## config.mk

```make
export PLATFORM = asap7
export DESIGN_NAME = bram_fifo_ctrl_flat
export DESIGN_NICKNAME = d
export VERILOG_FILES = /design/src/rtl/bram_fifo_ctrl_if.sv /design/src/rtl/bram_fifo_ctrl.sv /design/src/flat_wrapper.sv
export SDC_FILE = /design/constraint.sdc
export NUM_CORES = 1
export LEC_CHECK = 0
export ABC_AREA = 0
export CAP_MARGIN = 0
export CORE_AREA = 1 1 9.4 8.7
export CORNER = BC
export CTS_CLUSTER_DIAMETER = 15
export DETAILED_ROUTE_END_ITERATION = 12
export DIE_AREA = 0 0 10.4 9.7
export DONT_BUFFER_PORTS = 1
export PLACE_DENSITY = 0.73
export SLEW_MARGIN = 20
export SYNTH_ARGS = -nofsm -noshare
export SYNTH_HDL_FRONTEND = slang
export SYNTH_SLANG_ARGS = --single-unit
```

## constraint.sdc

```tcl
# times in ps, capacitances in fF
create_clock -name clk -period 570 [get_ports clk]
set_input_delay 28.5 -clock clk [delete_from_list [all_inputs] [get_ports clk]]
set_output_delay 28.5 -clock clk [all_outputs]
set_load 2 [all_outputs]
```

## src/rtl/bram_fifo_ctrl_if.sv

```systemverilog
// Write/read handshake bundle for the BRAM-backed FIFO controller.
// slave = FIFO side, master = producer/consumer side.
interface bram_fifo_ctrl_if #(
   parameter int WIDTH = 8
);
   logic             wr_valid;
   logic             wr_ready;
   logic [WIDTH-1:0] wr_data;
   logic             rd_valid;
   logic             rd_ready;
   logic [WIDTH-1:0] rd_data;

   modport master (
      output wr_valid, wr_data, rd_ready,
      input  wr_ready, rd_valid, rd_data
   );

   modport slave (
      input  wr_valid, wr_data, rd_ready,
      output wr_ready, rd_valid, rd_data
   );
endinterface

```

## src/rtl/bram_fifo_ctrl.sv

```systemverilog
// 1024-entry FIFO controller driving a single-port BRAM plus a 1-entry output stage.
// Optional occupancy port enabled by macro BRAM_FIFO_COUNT_EN.
module bram_fifo_ctrl #(
   parameter logic [2:0] BLOCK = 3'd0,
   parameter int         WIDTH = 8
) (
   input  logic             clk,
   input  logic             reset,
   bram_fifo_ctrl_if.slave  fifo,
   output logic             mem_enable,
   output logic             mem_write,
   output logic [2:0]       mem_block,
   output logic [10:0]      mem_addr,
   output logic [WIDTH-1:0] mem_data_in,
   input  logic [WIDTH-1:0] mem_data_out
`ifdef BRAM_FIFO_COUNT_EN
   ,
   output logic [10:0]      count
`endif
);

   typedef enum logic [1:0] {
      EMPTY,
      PENDING,
      FULL
   } stage_t;

   stage_t           stage;
   logic [9:0]       wptr;
   logic [9:0]       rptr;
   logic [10:0]      mem_count;
   logic [WIDTH-1:0] head;
   logic             rvalid;
   logic             read_issue;
   logic             wr_ready;
   logic             wr_fire;

   // Refilling the output stage always wins the single BRAM port.
   assign read_issue = (mem_count != 11'd0) &&
                       ((stage == EMPTY) ||
                        ((stage == FULL) && fifo.rd_ready));
   assign wr_ready   = !reset && !mem_count[10] && !read_issue;
   assign wr_fire    = fifo.wr_valid && wr_ready;

   assign fifo.wr_ready = wr_ready;
   assign fifo.rd_valid = rvalid;
   assign fifo.rd_data  = head;

   assign mem_enable  = read_issue || wr_fire;
   assign mem_write   = wr_fire;
   assign mem_block   = BLOCK;
   assign mem_addr    = {(read_issue ? rptr : wptr), 1'b0};
   assign mem_data_in = fifo.wr_data;

`ifdef BRAM_FIFO_COUNT_EN
   assign count = mem_count + {10'd0, (stage != EMPTY)};
`endif

   always_ff @(posedge clk or posedge reset) begin
      if (reset) begin
         stage     <= EMPTY;
         wptr      <= '0;
         rptr      <= '0;
         mem_count <= '0;
         head      <= '0;
         rvalid    <= 1'b0;
      end else begin
         if (wr_fire)
            wptr <= wptr + 10'd1;
         if (read_issue)
            rptr <= rptr + 10'd1;
         mem_count <= mem_count + {10'd0, wr_fire} - {10'd0, read_issue};
         unique case (stage)
            EMPTY: begin
               if (read_issue)
                  stage <= PENDING;
            end
            PENDING: begin
               stage  <= FULL;
               head   <= mem_data_out;
               rvalid <= 1'b1;
            end
            FULL: begin
               if (fifo.rd_ready) begin
                  rvalid <= 1'b0;
                  stage  <= read_issue ? PENDING : EMPTY;
               end
            end
            default: begin
               stage  <= EMPTY;
               rvalid <= 1'b0;
            end
         endcase
      end
   end

endmodule

```

## src/flat_wrapper.sv

```systemverilog
// flat-port wrapper written by rule: the top's interface ports become plain ports
module bram_fifo_ctrl_flat 
#(
   parameter logic [2:0] BLOCK = 3'd0,
   parameter int         WIDTH = 8
)
  (clk, reset, mem_enable, mem_write, mem_block, mem_addr, mem_data_in, mem_data_out, fifo_wr_valid, fifo_wr_data, fifo_rd_ready, fifo_wr_ready, fifo_rd_valid, fifo_rd_data);
  bram_fifo_ctrl_if #(.WIDTH(WIDTH)) fifo_i ();
  input  logic clk;
  input  logic reset;
  output logic mem_enable;
  output logic mem_write;
  output logic [2:0] mem_block;
  output logic [10:0] mem_addr;
  output logic [WIDTH-1:0] mem_data_in;
  input  logic [WIDTH-1:0] mem_data_out;
  input wire logic [$bits(fifo_i.wr_valid)-1:0] fifo_wr_valid;
  input wire logic [$bits(fifo_i.wr_data)-1:0] fifo_wr_data;
  input wire logic [$bits(fifo_i.rd_ready)-1:0] fifo_rd_ready;
  output wire logic [$bits(fifo_i.wr_ready)-1:0] fifo_wr_ready;
  output wire logic [$bits(fifo_i.rd_valid)-1:0] fifo_rd_valid;
  output wire logic [$bits(fifo_i.rd_data)-1:0] fifo_rd_data;
  assign fifo_i.wr_valid = fifo_wr_valid;
  assign fifo_i.wr_data = fifo_wr_data;
  assign fifo_i.rd_ready = fifo_rd_ready;
  assign fifo_wr_ready = fifo_i.wr_ready;
  assign fifo_rd_valid = fifo_i.rd_valid;
  assign fifo_rd_data = fifo_i.rd_data;
  bram_fifo_ctrl #(.BLOCK(BLOCK), .WIDTH(WIDTH)) u_core (.clk(clk), .reset(reset), .fifo(fifo_i), .mem_enable(mem_enable), .mem_write(mem_write), .mem_block(mem_block), .mem_addr(mem_addr), .mem_data_in(mem_data_in), .mem_data_out(mem_data_out));
endmodule
```

==> metrics, run 1 <==
root buf cell=BUFx2; number of distinct library cells after synthesis=29; CP Capture Type=flip-flop; Fillers=~350; Post-Syn Instances=around 230; hold_ws=-1.18 ps; Row Count=28; die height=between 9 and 10 µm; Power Total=around 0.71 mW; area delta synth->final=11.9%; io pins=54; post-layout util=0.610; minimum clock period=317 ps; Sequential Power Share=0.407; Clock Latency Late Sink=41 ps; Slew HR=0.702; Hold Crit Class=in2async; worst r2r path cells=9; CTS clk-pin slew, worst paths=31 ps; Crit path arrival time=347 ps; Hold Fails Final Rpt=1; accumulated negative setup slack=0 ps; share of the synthesized area in the top cell type=0.462; cell area power density=18,300 nW/µm²; post-route non-filler standard cell count=~330; DR iter-0 viols=47; GPL Wtd Cong=around 0.53; Resized cells post-CTS=0; Vias=2,143; Port Buffers=0; Final Slew Violations=0; Detailed Route WL=554 µm; Total Routing Usage GR=0.0699; global route overflow=0; DR DRC count=0; Post-DP HPWL=391 µm; max-cap violations=0; n_diodes=0; Critical R2R Launch=u_core.mem_count[4]; H-tree Lvls=2; vias in the first global route=around 2,000; die area=between 100 and 150 µm²; Yosys reg bits=42; VDD IR max=3090 µV; TritonCTS clock tree=done; Post-Syn Area=34.5 µm²; Net Sw Frac=0.389; failing checks=negative hold slack; net switching power=0.275 mW; Yosys warnings=1; DRT M2 WL=around 210 µm; Cells after DPL=308; Crit Path Category=reg2reg; Startpoint Class=flip-flop; pin count of the biggest net entering global routing=45; core area=between 60 and 70 µm²; Clk pwr share=0.092; Final Cycle Share=0.556; Worst Skew=4.52 ps; Clock Path Buffers=2; RSZ-0062 raised after global routing=false; via/cell ratio=6.42; first-pass GRT wire length=slightly above 900 µm; combinational power share=0.500; Worst EP required=600 ps; maximum clock rate=3160 MHz; average wire per standard cell=between 1.5 and 2 µm; sequential cell area=~16 µm²; ANT nets after route=0; share of cells above drive strength 1=0.345; multi-input logic area=roughly 16 µm²; worst r2r dst=u_core.mem_count[10]; CTS Sinks=42; drt pass-1 iters=3; Seq/Total Area, Yosys=0.462; final net count=298; LEAKAGE=19.4 nW; CTS Buf Count=5; Synth area leader=DFFASRHQNx1; starting density of the core=0.545; P_int=0.432 mW; Post-Syn Area per Cell=0.151 µm²; r2r setup slk=253 ps; M3 WL=between 200 and 300 µm; Slew @ Worst Pin=around 95 ps; status=finished, violations left; final setup vio count=0; Crit Path Max Fanout=19; top cells by area, synth=DFFASRHQNx1, XOR2x2, XNOR2x2, AND2x2, OA21x2; die width=10.4 µm; M4 wire len=about 53 µm
flip-flops by register name, summed over array words and instances (netlist names):
register / cells
u_core.fifo.rd_data: 8
u_core.fifo.rd_valid: 1
u_core.mem_count: 11
u_core.rptr: 10
u_core.stage: 2
u_core.wptr: 10
power by group through the flow:
stage	Clock, mW	Sequential, mW	Combinational (mW)
CTS	0.0664	0.288	0.356
finish	0.0652	0.288	0.354
floorplan	0	0.262	0.351
detailed placement	0	0.292	0.337
global route	0.0693	0.294	0.370
global placement	0	0.291	0.335
Yosys cell counts:
library cell,instances
AND2x2,18
AND3x1,3
AND3x2,1
AND4x1,4
AND4x2,1
AND5x1,1
AO21x1,14
AO31x2,1
AOI21x1,10
BUFx2,17
BUFx3,3
BUFx4f,1
DFFASRHQNx1,42
FAx1,1
INVx1,22
NAND2x1,6
NAND2x2,1
NOR2x1,2
OA211x2,1
OA21x2,14
OAI21x1,9
OR2x2,3
OR3x1,10
OR4x1,9
OR5x1,3
TIEHIx1,1
TIELOx1,1
XNOR2x2,13
XOR2x2,16
metal layers:
layer,vias to the layer above,GRT usage
M1,793,-
M2,1191,0.155
M3,125,0.135
M4,30,0.0289
M5,4,0.0233
M6,0,0.00129
M7,-,0
critical path, cell delays in order (launching register included):
cell and delay, ps:
DFFASRHQNx1 71, AND4x2 41, AO31x2 39, FAx1 35, OR4x1 33, AND2x2 16
OR4x1 25, INVx1 7, AO21x1 12, XNOR2x2 21
through the flow:
step	setup WS [ps]	area, µm²
final	253	38.6
after global routing	246	38.6
after CTS	257	38.6
after detailed placement	261	36.5
after global placement	264	36.5
after floorplan	224	36.4
worst max-delay path by stage:
stage / start / end / slack (ps) / cells after the start
after global placement: u_core.mem_count[4] / u_core.mem_count[10] / 264 / 9
after floorplan: reset / u_core.mem_count[10] / 224 / 11
final: u_core.mem_count[4] / u_core.mem_count[10] / 253 / 9
after global routing: u_core.mem_count[4] / u_core.mem_count[10] / 246 / 9
after detailed placement: u_core.mem_count[4] / u_core.mem_count[10] / 261 / 9
after CTS: u_core.mem_count[4] / u_core.mem_count[10] / 257 / 9
cell families (layout without fill, tap and decap cells):
family,Yosys count,in the layout,share of synthesized area
fa+ha+maj,1,1,0.00592
buf+inv,43,49,0.0748
other cells,2,46,0.00254
simple gates,62,62,0.169
flops,42,42,0.462
compound gates,49,49,0.151
xor+xnor,29,29,0.135
area by class of cell:
class                           count  area share
Sequential cell                    42       0.412
Clock inverter                      2     0.00453
Tie cell                           46      0.0521
Inverter                           22      0.0249
Multi-Input combinational cell    141       0.412
Clock buffer                        6      0.0155
Timing Repair Buffer               19      0.0363
Tap cell                           56      0.0423
placed cells by master, fill, tap and decap left out, types with 2 or more instances in the layout:
cell type / count
AND2x2: 18
AND3x1: 3
AND4x1: 4
AO21x1: 14
AOI21x1: 10
BUFx2: 23
DFFASRHQNx1: 42
INVx1: 22
NAND2x1: 6
NOR2x1: 2
OA21x2: 14
OAI21x1: 9
OR2x2: 3
OR3x1: 10
OR4x1: 9
OR5x1: 3
TIEHIx1: 42
TIELOx1: 4
XNOR2x2: 13
XOR2x2: 16
timing repair:
| action | in CTS | in global routing |
|---|---|---|
| endpoints found under the hold margin | 10 | 0 |
| hold buffers | 18 | 0 |
| setup buffers | 0 | 0 |
No activity file was read; power rests on OpenSTA's default activity.
==> run 2: changes to the inputs <==
==> constraint.sdc (replaced) <==
# times in ps, capacitances in fF
create_clock -name clk -period 310 [get_ports clk]
set_input_delay 15.5 -clock clk [delete_from_list [all_inputs] [get_ports clk]]
set_output_delay 15.5 -clock clk [all_outputs]
set_load 2 [all_outputs]
==> metrics, run 2 (same netlist as run 1, synthesis figures left out) <==
status=completed; net switching power=0.514 mW (+87%); io pins=54 (unchanged); GPL Wtd Cong=0.514 (-2.7%); TritonCTS clock tree=done; P_int=0.828 mW (+92%); Resized cells post-CTS=0 (unchanged); crit-path max cell delay=59 ps (-12 ps); vias in the first global route=2,044 (+3.1%); Vias=2,221 (+3.6%); drt pass-1 iters=3 (unchanged); DRT M2 WL=212 µm (+1.9%); Crit path arrival time=303 ps (-43 ps); core area=63.3 µm² (unchanged); Clock Latency Late Sink=41 ps (about the same); area delta synth->final=16.6%; ANT nets after route=0 (unchanged); M3 WL=294 µm (+8.5%); design area=40.2 µm² (+4.2%); Slowest cell on crit path=DFFASRHQNx1; Crit Path Max Fanout=11 (-8); most frequent cells in the layout=DFFASRHQNx1, TIEHIx1, BUFx2, INVx1, AND2x2; pre-CTS WS=39.8 ps (-221 ps); accumulated negative setup slack=0 ps (unchanged); max-cap violations=0 (unchanged); LEAKAGE=20.5 nW (+5.6%); final setup vio count=0 (unchanged); share of cells above drive strength 1=0.393 (+0.0473); Crit Path Category=reg2reg; Detailed Route WL=583 µm (+5.2%); Clk pwr share=0.090 (-0.002); Largest Register=u_core.mem_count; pin count of the biggest net entering global routing=44 (-2.2%); Worst Skew=4.34 ps (-0.182 ps); CP most frequent cell=OR4x1; minimum clock period=274 ps (-42.5 ps); CTS Sinks=42 (unchanged); DR iter-0 viols=32 (-32%); Worst EP required=339 ps (-261 ps); Final Slew Violations=0 (unchanged); Total Routing Usage GR=0.0729 (+0.00299); DR DRC count=0 (unchanged); Final Cycle Share=0.884 (+0.329); crit path from=u_core.mem_count[8]; H-tree Lvls=2 (unchanged); Cells after DPL=317 (+2.9%); cell area power density=33,400 nW/µm² (+82%); final net count=318 (+6.7%); Row Count=28 (unchanged); root buf cell=BUFx2; VDD IR max=6750 µV (+120%); combinational power share=0.550 (+0.050); die height=9.70 µm (unchanged); Crit path max-delay family=simple AND/OR/NAND/NOR gates; Area after DPL=37.3 µm² (+2.2%); Fillers=327 (-5.8%); first-pass GRT wire length=966 µm (+4.5%); crit path cell chain=AND4x1 -> AO31x2 -> FAx1 -> OR4x1 -> AND2x2 -> OR4x1 -> INVx1 -> AO21x1 -> XNOR2x2; Critical R2R Launch=u_core.mem_count[8]; Slew @ Worst Pin=95.0 ps (-0.249 ps); Net Sw Frac=0.383 (-0.00607); RSZ-0062 raised after global routing=false; n_diodes=0 (unchanged); biggest regs=u_core.mem_count: 11 flops, u_core.rptr: 10 flops, u_core.wptr: 10 flops; Largest register FFs=11 (unchanged); Hold Crit Class=in2async; global route overflow=0 (unchanged); CTS Buf Count=5 (unchanged); Post-DP HPWL=406 µm (+4.0%); PnR worst setup slack=35.9 ps (-217 ps); Hold Fails Final Rpt=0 (-1); Sequential Power Share=0.360 (-0.047); starting density of the core=0.545 (unchanged); post-route non-filler standard cell count=354 (+6.0%); maximum clock rate=3650 MHz (+16%); average wire per standard cell=1.65 µm (-0.71%); CP Capture Type=flip-flop; CTS clk-pin slew, worst paths=30 ps (about the same); die width=10.4 µm (unchanged); M4 wire len=50 µm (-5.7%); die area=101 µm² (unchanged); Clock Path Buffers=2 (unchanged); Port Buffers=0 (unchanged); Startpoint Class=flip-flop; via/cell ratio=6.27 (-2.2%); Slew HR=0.703 (+0.000778); critical path buffer and inverter count=1 (unchanged)
-- run 2: cell types whose count changed in the layout (fill, tap and decap cells not counted), sizes merged --
cell	delta
BUF	+21
INV	-1
-- run 2: cell type report --
cell class              instances  area [µm²]  area share
inverters                      22       0.977      0.0243
clock inverters                 1       0.102     0.00254
repair buffers                 39        2.99      0.0743
flip-flops and latches         42        15.9       0.396
multi-input cells             141        15.9       0.396
clock buffers                   7       0.671      0.0167
tie cells                      46        2.01      0.0500
well taps                      56        1.63      0.0406
-- run 2: stage by stage --
| step | total power [mW] | hold slack [ps] | util |
|---|---|---|---|
| after CTS | 1.34 | 0.0378 | 0.634 |
| final | 1.34 | 0.591 | 0.635 |
| after detailed placement | 1.19 | 20.6 | 0.590 |
| after global placement | 1.18 | 20.5 | 0.590 |
| after floorplan | 1.13 | 20.1 | - |
| after global routing | 1.39 | 2.14 | 0.635 |
-- run 2: timing repair --
action / 4_1_cts / 5_1_grt
hold buffers: 28 / 1
hold endpoints to repair: 52 / 1
setup buffers: 0 / 0
-- run 2: layer usage --
layer | vias up | GRT usage
M7 | - | 0
M6 | 0 | 0.000644
M5 | 2 | 0.0257
M4 | 47 | 0.0246
M3 | 114 | 0.144
M2 | 1225 | 0.163
M1 | 833 | -
-- run 2: path summary, 6_finish.rpt --
path | to | slack (ps) | depth (start not counted)
min in group clk | u_core.mem_count[1] | 8 | 4
min reg2reg | u_core.wptr[9] | 52 | 1
max | u_core.mem_count[10] | 36 | 9
max in group asynchronous | u_core.wptr[1] | 282 | 3
max reg2reg | u_core.mem_count[10] | 36 | 9
min | u_core.rptr[9] | 0.6 | 3
-- run 2: power groups by stage --
| stage | registers [mW] | logic (mW) | clock network (mW) |
|---|---|---|---|
| after floorplan | 0.481 | 0.646 | 0 |
| after global placement | 0.489 | 0.695 | 0 |
| after detailed placement | 0.490 | 0.699 | 0 |
| after CTS | 0.483 | 0.738 | 0.123 |
| after global routing | 0.492 | 0.768 | 0.128 |
| final | 0.483 | 0.738 | 0.121 |
-- run 2: worst min-delay path, stage by stage --
cell   delay, ps
BUFx2         11
INVx2          5
BUFx3         40
==> run 3: changes to the inputs <==
--- a/config.mk
+++ b/config.mk
@@ -7,13 +7,13 @@
 export LEC_CHECK = 0
 export ABC_AREA = 0
 export CAP_MARGIN = 0
-export CORE_AREA = 1 1 9.4 8.7
+export CORE_AREA = 1 1 9.9 9.2
 export CORNER = BC
 export CTS_CLUSTER_DIAMETER = 15
 export DETAILED_ROUTE_END_ITERATION = 12
-export DIE_AREA = 0 0 10.4 9.7
+export DIE_AREA = 0 0 10.9 10.2
 export DONT_BUFFER_PORTS = 1
-export PLACE_DENSITY = 0.73
+export PLACE_DENSITY = 0.66
 export SLEW_MARGIN = 20
 export SYNTH_ARGS = -nofsm -noshare
 export SYNTH_HDL_FRONTEND = slang
==> metrics, run 3 (same netlist as run 1, synthesis figures left out) <==
Post-DP HPWL=408 µm (+0.47%); Resized cells post-CTS=0 (unchanged); crit-path max cell delay=60 ps (about the same); accumulated negative setup slack=0 ps (unchanged); CTS clk-pin slew, worst paths=36 ps (+6 ps); via/cell ratio=6.27 (about the same); Hold Crit Class=in2reg; global route overflow=0 (unchanged); Final Cycle Share=0.885 (+0.00103); TritonCTS clock tree=done; share of cells above drive strength 1=0.393 (unchanged); max-cap violations=0 (unchanged); Clock Path Buffers=2 (unchanged); final setup vio count=0 (unchanged); Worst Skew=6.27 ps (+1.92 ps); ANT nets after route=0 (unchanged); CP most frequent cell=OR4x1; Crit Path Category=reg2reg; Slew HR=0.712 (+0.00869); first-pass GRT wire length=955 µm (-1.1%); Crit Path Max Fanout=18 (+7); Total Routing Usage GR=0.0666 (-0.00630); Critical Path Sink=u_core.rptr[9]; pin count of the biggest net entering global routing=44 (unchanged); starting density of the core=0.481 (-0.0643); Hold Fails Final Rpt=0 (unchanged); cell area power density=32,800 nW/µm² (-1.6%); area delta synth->final=17.3%; average wire per standard cell=1.63 µm (-1.1%); CTS Sinks=42 (unchanged); Vias=2,245 (+1.1%); RSZ-0062 raised after global routing=false; CTS Buf Count=5 (unchanged); Detailed Route WL=583 µm (unchanged); die area=111 µm² (+10%); Slew @ Worst Pin=92.2 ps (-2.78 ps); Worst EP required=339 ps (about the same); die height=10.2 µm (+5.2%); Critical R2R Launch=u_core.mem_count[6]; CP Depth=7 (-2); n_diodes=0 (unchanged); post-layout util=0.564 (-0.0715); Clock Latency Late Sink=44 ps (+3 ps); root buf cell=BUFx2; Crit path arrival time=303 ps (about the same); DR DRC count=0 (unchanged); GPL Wtd Cong=0.517 (+0.58%); VDD IR max=8380 µV (+24%); crit path from=u_core.mem_count[6]; die width=10.9 µm (+4.8%); critical path buffer and inverter count=1 (unchanged); final net count=318 (unchanged); worst r2r dst=u_core.rptr[9]; Startpoint Class=flip-flop; io pins=54 (unchanged); crit path cell chain=AND4x2 -> AO31x2 -> BUFx6f -> OR4x1 -> OR4x1 -> OR4x1 -> XOR2x2; LEAKAGE=20.4 nW (-0.40%); Final Slew Violations=0 (unchanged); CP Capture Type=flip-flop; status=completed; Largest Register=u_core.mem_count; drt pass-1 iters=3 (unchanged); setup bufs post-CTS=0 (unchanged); Crit path max-delay family=simple AND/OR/NAND/NOR gates; Port Buffers=0 (unchanged); H-tree Lvls=2 (unchanged); core area=71.7 µm² (+13%); Row Count=30 (+7.1%); DR iter-0 viols=53 (+66%); minimum clock period=274 ps (+0.320 ps); Largest register FFs=11 (unchanged); biggest regs=u_core.mem_count: 11 flops, u_core.rptr: 10 flops, u_core.wptr: 10 flops; vias in the first global route=2,034 (-0.49%); Power Total=1.33 mW (-1.0%); maximum clock rate=3640 MHz (-0.12%); worst r2r path cells=7 (-2); most frequent cells in the layout=DFFASRHQNx1, TIEHIx1, BUFx2, INVx1, AND2x2; r2r setup slk=36 ps (about the same); Slowest cell on crit path=DFFASRHQNx1
run 3: changes by cell type in the layout (fill, tap and decap cells not counted), sizes merged:
| cell | before | now |
|---|---|---|
| BUF | 46 | 44 |
| CKINVDC | 0 | 1 |
| INV | 23 | 24 |
run 3: repair_timing:
action / CTS / global route
endpoints found under the hold margin: 53 / 3
setup endpoints to repair: 0 / 0
hold buffers: 29 / 1
run 3: area by class of cell:
type | instances | area [µm²]
multi-input combinational | 141 | 15.9
tap | 60 | 1.75
tie | 46 | 2.01
clock buffer | 5 | 0.365
timing repair buffer | 39 | 3.03
fill | 383 | 31.3
inverter | 22 | 0.977
sequential | 42 | 15.9
clock inverter | 3 | 0.496
run 3: routing by layer:
layer | wire length [µm] | up-vias | GRT usage
M7 | 0 | - | 0
M5 | 21 | 4 | 0.0223
M3 | 285 | 105 | 0.136
M1 | - | 833 | -
M6 | 0 | 0 | 0.00114
M4 | 45 | 38 | 0.0242
M2 | 230 | 1265 | 0.143
run 3: worst min-delay path, stage by stage:
cell and delay (ps):
BUFx2 10, BUFx2 12, OA21x2 15, BUFx2 12
run 3: stage by stage:
stage,setup WS (ps),cells,instance area [µm²],hold WS (ps)
2_1_floorplan,11.3,272,36.4,20.1
3_3_place_gp,47.3,320,37.4,20.5
3_5_place_dp,44.2,320,37.4,20.5
4_1_cts,38.8,357,40.4,1.14
5_1_grt,30.5,358,40.5,4.33
6_report,35.6,358,40.5,5.73
run 3: worst min-delay path by stage:
stage,cells past startpoint,slack (ps),from,to
floorplan,2,20,fifo_rd_ready,u_core.stage[1]
global placement,1,21,mem_data_out[3],u_core.fifo.rd_data[3]
detailed placement,1,21,mem_data_out[3],u_core.fifo.rd_data[3]
CTS,3,1,reset,u_core.fifo.rd_data[1]
global route,4,4,mem_data_out[0],u_core.fifo.rd_data[0]
finish,4,6,mem_data_out[7],u_core.fifo.rd_data[7]
run 3: power breakdown:
| group | internal [mW] | switching [mW] | total [mW] |
|---|---|---|---|
| sequential | 0.375 | 0.113 | 0.488 |
| combinational | 0.402 | 0.330 | 0.733 |
| clock | 0.0300 | 0.0775 | 0.108 |
